--- src/rtl/paddle_controller.sv ---
// Player paddle controller: synchronises and debounces the up/down buttons, then moves
// a PADDLE_LEN-cell paddle on game ticks with press-and-hold auto-repeat, clamped to the playfield.

module paddle_debounce #(
   parameter int DEB_CYCLES = 3
) (
   input  logic clk,
   input  logic rst,
   input  logic raw,
   output logic level
);
   localparam int CW = $clog2(DEB_CYCLES) + 1;

   logic [1:0]    sync;
   logic [CW-1:0] cnt;

   // cnt is the length of the current run of synced samples that disagree with level
   always_ff @(posedge clk or posedge rst) begin
      if (rst) begin
         sync  <= '0;
         cnt   <= '0;
         level <= 1'b0;
      end else begin
         sync <= {sync[0], raw};
         if (sync[1] == level) begin
            cnt <= '0;
         end else if (cnt == CW'(DEB_CYCLES - 1)) begin
            level <= sync[1];
            cnt   <= '0;
         end else begin
            cnt <= cnt + 1'b1;
         end
      end
   end
endmodule

module paddle_controller #(
   parameter int WIDTH        = 8,
   parameter int BIT_WIDTH    = 3,
   parameter int PADDLE_LEN   = 3,
   parameter int DEB_CYCLES   = 3,
   parameter int REPEAT_TICKS = 2
) (
   input  logic                 clk,
   input  logic                 rst,
   input  logic                 tick,
   input  logic                 btn_up,
   input  logic                 btn_down,
   input  logic                 freeze,
   output logic [BIT_WIDTH-1:0] state_left,
   output logic [BIT_WIDTH-1:0] state_right,
   output logic                 at_top,
   output logic                 at_bottom,
   output logic                 moved
);
   localparam int RW = (REPEAT_TICKS > 1) ? $clog2(REPEAT_TICKS) : 1;
   localparam logic [BIT_WIDTH-1:0] LEFT_MAX = BIT_WIDTH'(WIDTH - PADDLE_LEN);
   localparam logic [BIT_WIDTH-1:0] LEFT_RST = BIT_WIDTH'((WIDTH - PADDLE_LEN) / 2);
   localparam logic [RW-1:0]        RELOAD   = RW'(REPEAT_TICKS - 1);

   typedef enum logic {IDLE, HOLD} state_t;

   logic [1:0]    raw_btn;
   logic [1:0]    deb;
   logic          cmd_up, cmd_down, same_dir;
   logic          step_en, step_dn;
   state_t        state;
   logic          dir_down;
   logic [RW-1:0] repeat_cnt;

   assign raw_btn = {btn_down, btn_up};

   for (genvar i = 0; i < 2; i++) begin : g_deb
      paddle_debounce #(.DEB_CYCLES(DEB_CYCLES)) u_deb (
         .clk  (clk),
         .rst  (rst),
         .raw  (raw_btn[i]),
         .level(deb[i])
      );
   end

   assign cmd_up   = deb[0] & ~deb[1];
   assign cmd_down = deb[1] & ~deb[0];
   assign same_dir = dir_down ? cmd_down : cmd_up;

   always_comb begin
      step_en = 1'b0;
      step_dn = cmd_down;
      if (!freeze && tick) begin
         unique case (state)
            IDLE: step_en = cmd_up | cmd_down;
            HOLD: step_en = same_dir && (repeat_cnt == '0);
         endcase
      end
   end

   always_ff @(posedge clk or posedge rst) begin
      if (rst) begin
         state      <= IDLE;
         dir_down   <= 1'b0;
         repeat_cnt <= '0;
         state_left <= LEFT_RST;
         moved      <= 1'b0;
      end else begin
         moved <= 1'b0;
         if (freeze) begin
            state      <= IDLE;
            dir_down   <= 1'b0;
            repeat_cnt <= '0;
         end else if (tick) begin
            unique case (state)
               IDLE: if (cmd_up | cmd_down) begin
                  state      <= HOLD;
                  dir_down   <= cmd_down;
                  repeat_cnt <= RELOAD;
               end
               HOLD: if (!same_dir) begin
                  // release or reversal: the new direction steps on a later tick
                  state      <= IDLE;
                  repeat_cnt <= '0;
               end else if (repeat_cnt == '0) begin
                  repeat_cnt <= RELOAD;
               end else begin
                  repeat_cnt <= repeat_cnt - 1'b1;
               end
            endcase
         end
         // clamped steps keep the repeat cadence but leave position and moved alone
         if (step_en && step_dn && state_left != LEFT_MAX) begin
            state_left <= state_left + 1'b1;
            moved      <= 1'b1;
         end else if (step_en && !step_dn && state_left != '0) begin
            state_left <= state_left - 1'b1;
            moved      <= 1'b1;
         end
      end
   end

   assign state_right = state_left + BIT_WIDTH'(PADDLE_LEN - 1);
   assign at_top      = (state_left == '0);
   assign at_bottom   = (state_left == LEFT_MAX);
endmodule

--- config.mk ---
export PLATFORM = ihp-sg13g2
export DESIGN_NAME = paddle_controller
export DESIGN_NICKNAME = d
export VERILOG_FILES = /design/src/rtl/paddle_controller.sv
export SDC_FILE = /design/constraint.sdc
export NUM_CORES = 1
export LEC_CHECK = 0
export BUFFER_PORTS_ARGS = -buffer_cell sg13g2_buf_2
export CAP_MARGIN = 10
export CORE_MARGIN = 22
export CORE_UTILIZATION = 25
export DETAILED_ROUTE_END_ITERATION = 8
export HOLD_SLACK_MARGIN = 0.1
export PLACE_DENSITY_LB_ADDON = 0.3
export SLEW_MARGIN = 20
export SYNTH_ARGS = -nofsm -noshare
export SYNTH_HDL_FRONTEND = slang
export SYNTH_HIERARCHICAL = 1
export SYNTH_SLANG_ARGS = --single-unit
--- constraint.sdc ---
create_clock -name clk -period 1.3 [get_ports clk]
set_clock_uncertainty 0.05 [all_clocks]
set_input_delay 0.195 -clock clk [delete_from_list [all_inputs] [get_ports clk]]
set_output_delay 0.195 -clock clk [all_outputs]
set_load 0.005 [all_outputs]
==> reports/metrics.cfg <==
[outcome]
outcome=finished, final reports clean

[placement]
place_congestion=0.479
placed_cell_area_sq_mm=0.00185
dp_slack_ps=165
dp_hpwl_um=2140
place_inst=114
portBuffers=14

[clocking]
clkLatencyLatePin_ps=190
tritoncts=built
path_clk_slew_ps=40
numCtsBuffers=5
cts_post_setup_buffers_inserted=0
cts_max_level=2
cts_sinks=19
cts-root-buf=buf_4
clockBufferDepth=2

[global_route]
track_usage=0.0262
antenna_found_initial=0
grt_max_degree=9
grt_pass1_wl_um=4520
overflow=0
grt_pass1_vias=743

[floorplanning]
design.core.area_sq_mm=0.00655
core.rowCount=21
die_h_um=127
fp.dieW_um=127
tap_cells=0
start_util=0.262
ios=15
die_area_sq_mm=0.0161

[pwr]
p_per_area_mw_per_mm2=1030
ir_drop_mv=3.35
p_leak_uw=0.294

[sta]
fin_crit_ps=1180
hold_viol=0
setup_tns_ps=0
max_freq_ghz=0.846
rsz0062_at_grt=false
worstMarginPinSlew_ps=201
fin_crit_sh=0.910
slew_headroom=0.920
drv_fanout=0
report.final.slew_viol_count=0
setup_viol=0
worst_slack_ps=118

[route]
metal4WireLength_um=46
wl_metal3_um=1330
post_drt_wl_per_cell_um=23.3
vias=754
drcViolationCount=0
vias_per_cell=6.13
drtIter0Drc=49
drt_wl_total_um=2870
ant_nets=0
firstDrtPassIters=4
wl_metal2_um=1490

[setup_path]
start_kind=flop
worst_ep_required_time_ps=1310
cp_max_fo=7
path_class=flop to flop
crit_arrival_ps=1190
cp-end-kind=flop

[logic_synthesis]
synthCells=99
yosys-top-cells-area=dfrbpq_1 54%, o21ai_1 4.8%, a21oi_1 3.7%
seq_area_frac_synth=0.542
synth_nets=105
ys_types=26
synth.cell_area_sq_mm=0.00172
syn_avg_cell_area_sq_um=17.4
ys_ff_latch=19
yosys.area.top_type=dfrbpq_1
yosys_warnings=5
synth_top_area_frac=0.542

[cells_and_area]
syn2layout_area_growth_pct=15.2
final_cell_area_sq_mm=0.00198
seqCellArea_sq_um=931
drive_above_1_share=0.203
multiInputGateArea_sq_um=737
final_common_cell=dfrbpq_1
final_cell_count_no_fill=123
layout_common_cells=19 x dfrbpq_1, 14 x buf_2, 9 x o21ai_1, 9 x inv_1, 8 x nor2_1
nets=130
fillCellCount=446
diodes=0

[hold_path]
holdCritPathClass=flop to flop

[flow_run]
cap_violations=0

==> registers in the layout, indices dropped and copies added, names as in the netlist <==
register	count
repeat_cnt	1
state	1
g_deb.u_deb/sync	4
dir_down	1
state_left	3
g_deb.u_deb/cnt	6
g_deb.u_deb/level	2
moved	1
==> critical path, stage by stage, from the launching register on <==
cell and delay [ps]:
dfrbpq_1 260, nor2b_1 230, a22oi_1 120, a21o_1 180, or3_1 150, a22oi_1 70
==> stage by stage <==
step	hold WS, ps	power (uW)	util
final	146	2040	0.302
after global routing	151	2150	0.302
after CTS	148	2050	0.302
after detailed placement	137	1760	0.283
after global placement	135	1740	0.283
after floorplan	134	1560	-
==> final timing paths <==
path                            depth (start not counted)                     end  slack (ps)                   start
max in group asynchronous                               2                   moved         840                     rst
min in group asynchronous                               2    g_deb[1].u_deb/level         300                     rst
worst min register to register                          0  g_deb[0].u_deb/sync[1]         150  g_deb[0].u_deb/sync[0]
worst max-delay path                                    5           state_left[2]         120    g_deb[0].u_deb/level
worst min-delay path                                    0  g_deb[0].u_deb/sync[1]         150  g_deb[0].u_deb/sync[0]
worst max register to register                          5           state_left[2]         120    g_deb[0].u_deb/level
==> kinds of logic after synthesis <==
logic type	after synthesis	share of synthesized area
compound gates	21	0.119
xor+xnor	6	0.0507
buf+inv	9	0.0296
flops	19	0.542
mux	3	0.0317
simple gates	41	0.227
==> per-layer routing <==
metal | up-vias | part of all wire | global-route usage
Metal4 | 0 | 0.016 | 0
Metal2 | 337 | 0.52 | 0.0626
Metal3 | 15 | 0.47 | 0.0443
Metal5 | - | 0 | 0
Metal1 | 402 | - | -
==> where the power goes <==
group	switching [uW]	internal, uW
clock	134	144
combinational	277	319
sequential	136	1030
==> cells in the mapped netlist, drive strengths merged <==
| master | n |
|---|---|
| nand2 | 5 |
| or2 | 1 |
| nand3b | 2 |
| nand4 | 1 |
| and3 | 1 |
| nor2 | 8 |
| dfrbpq | 19 |
| or3 | 1 |
| a21o | 1 |
| nor4 | 1 |
| xnor2 | 3 |
| buf | 1 |
| nor3 | 4 |
| a221oi | 1 |
| a22oi | 3 |
| nor2b | 5 |
| and2 | 2 |
| o21ai | 9 |
| mux2 | 3 |
| nand3 | 3 |
| inv | 8 |
| xor2 | 3 |
| nand2b | 7 |
| a21oi | 7 |
==> timing repair <==
item                      CTS  global route
gates resized for setup     0             0
hold buffers                3             0
hold endpoints to repair    3             0
==> layout make-up <==
class | instances | share of cell area
sequential | 19 | 0.470
multi-input combinational | 71 | 0.372
timing repair buffer | 19 | 0.0962
clock buffer | 5 | 0.0367
inverter | 8 | 0.0220
clock inverter | 1 | 0.00275
Power figures use the tool's default switching activity.
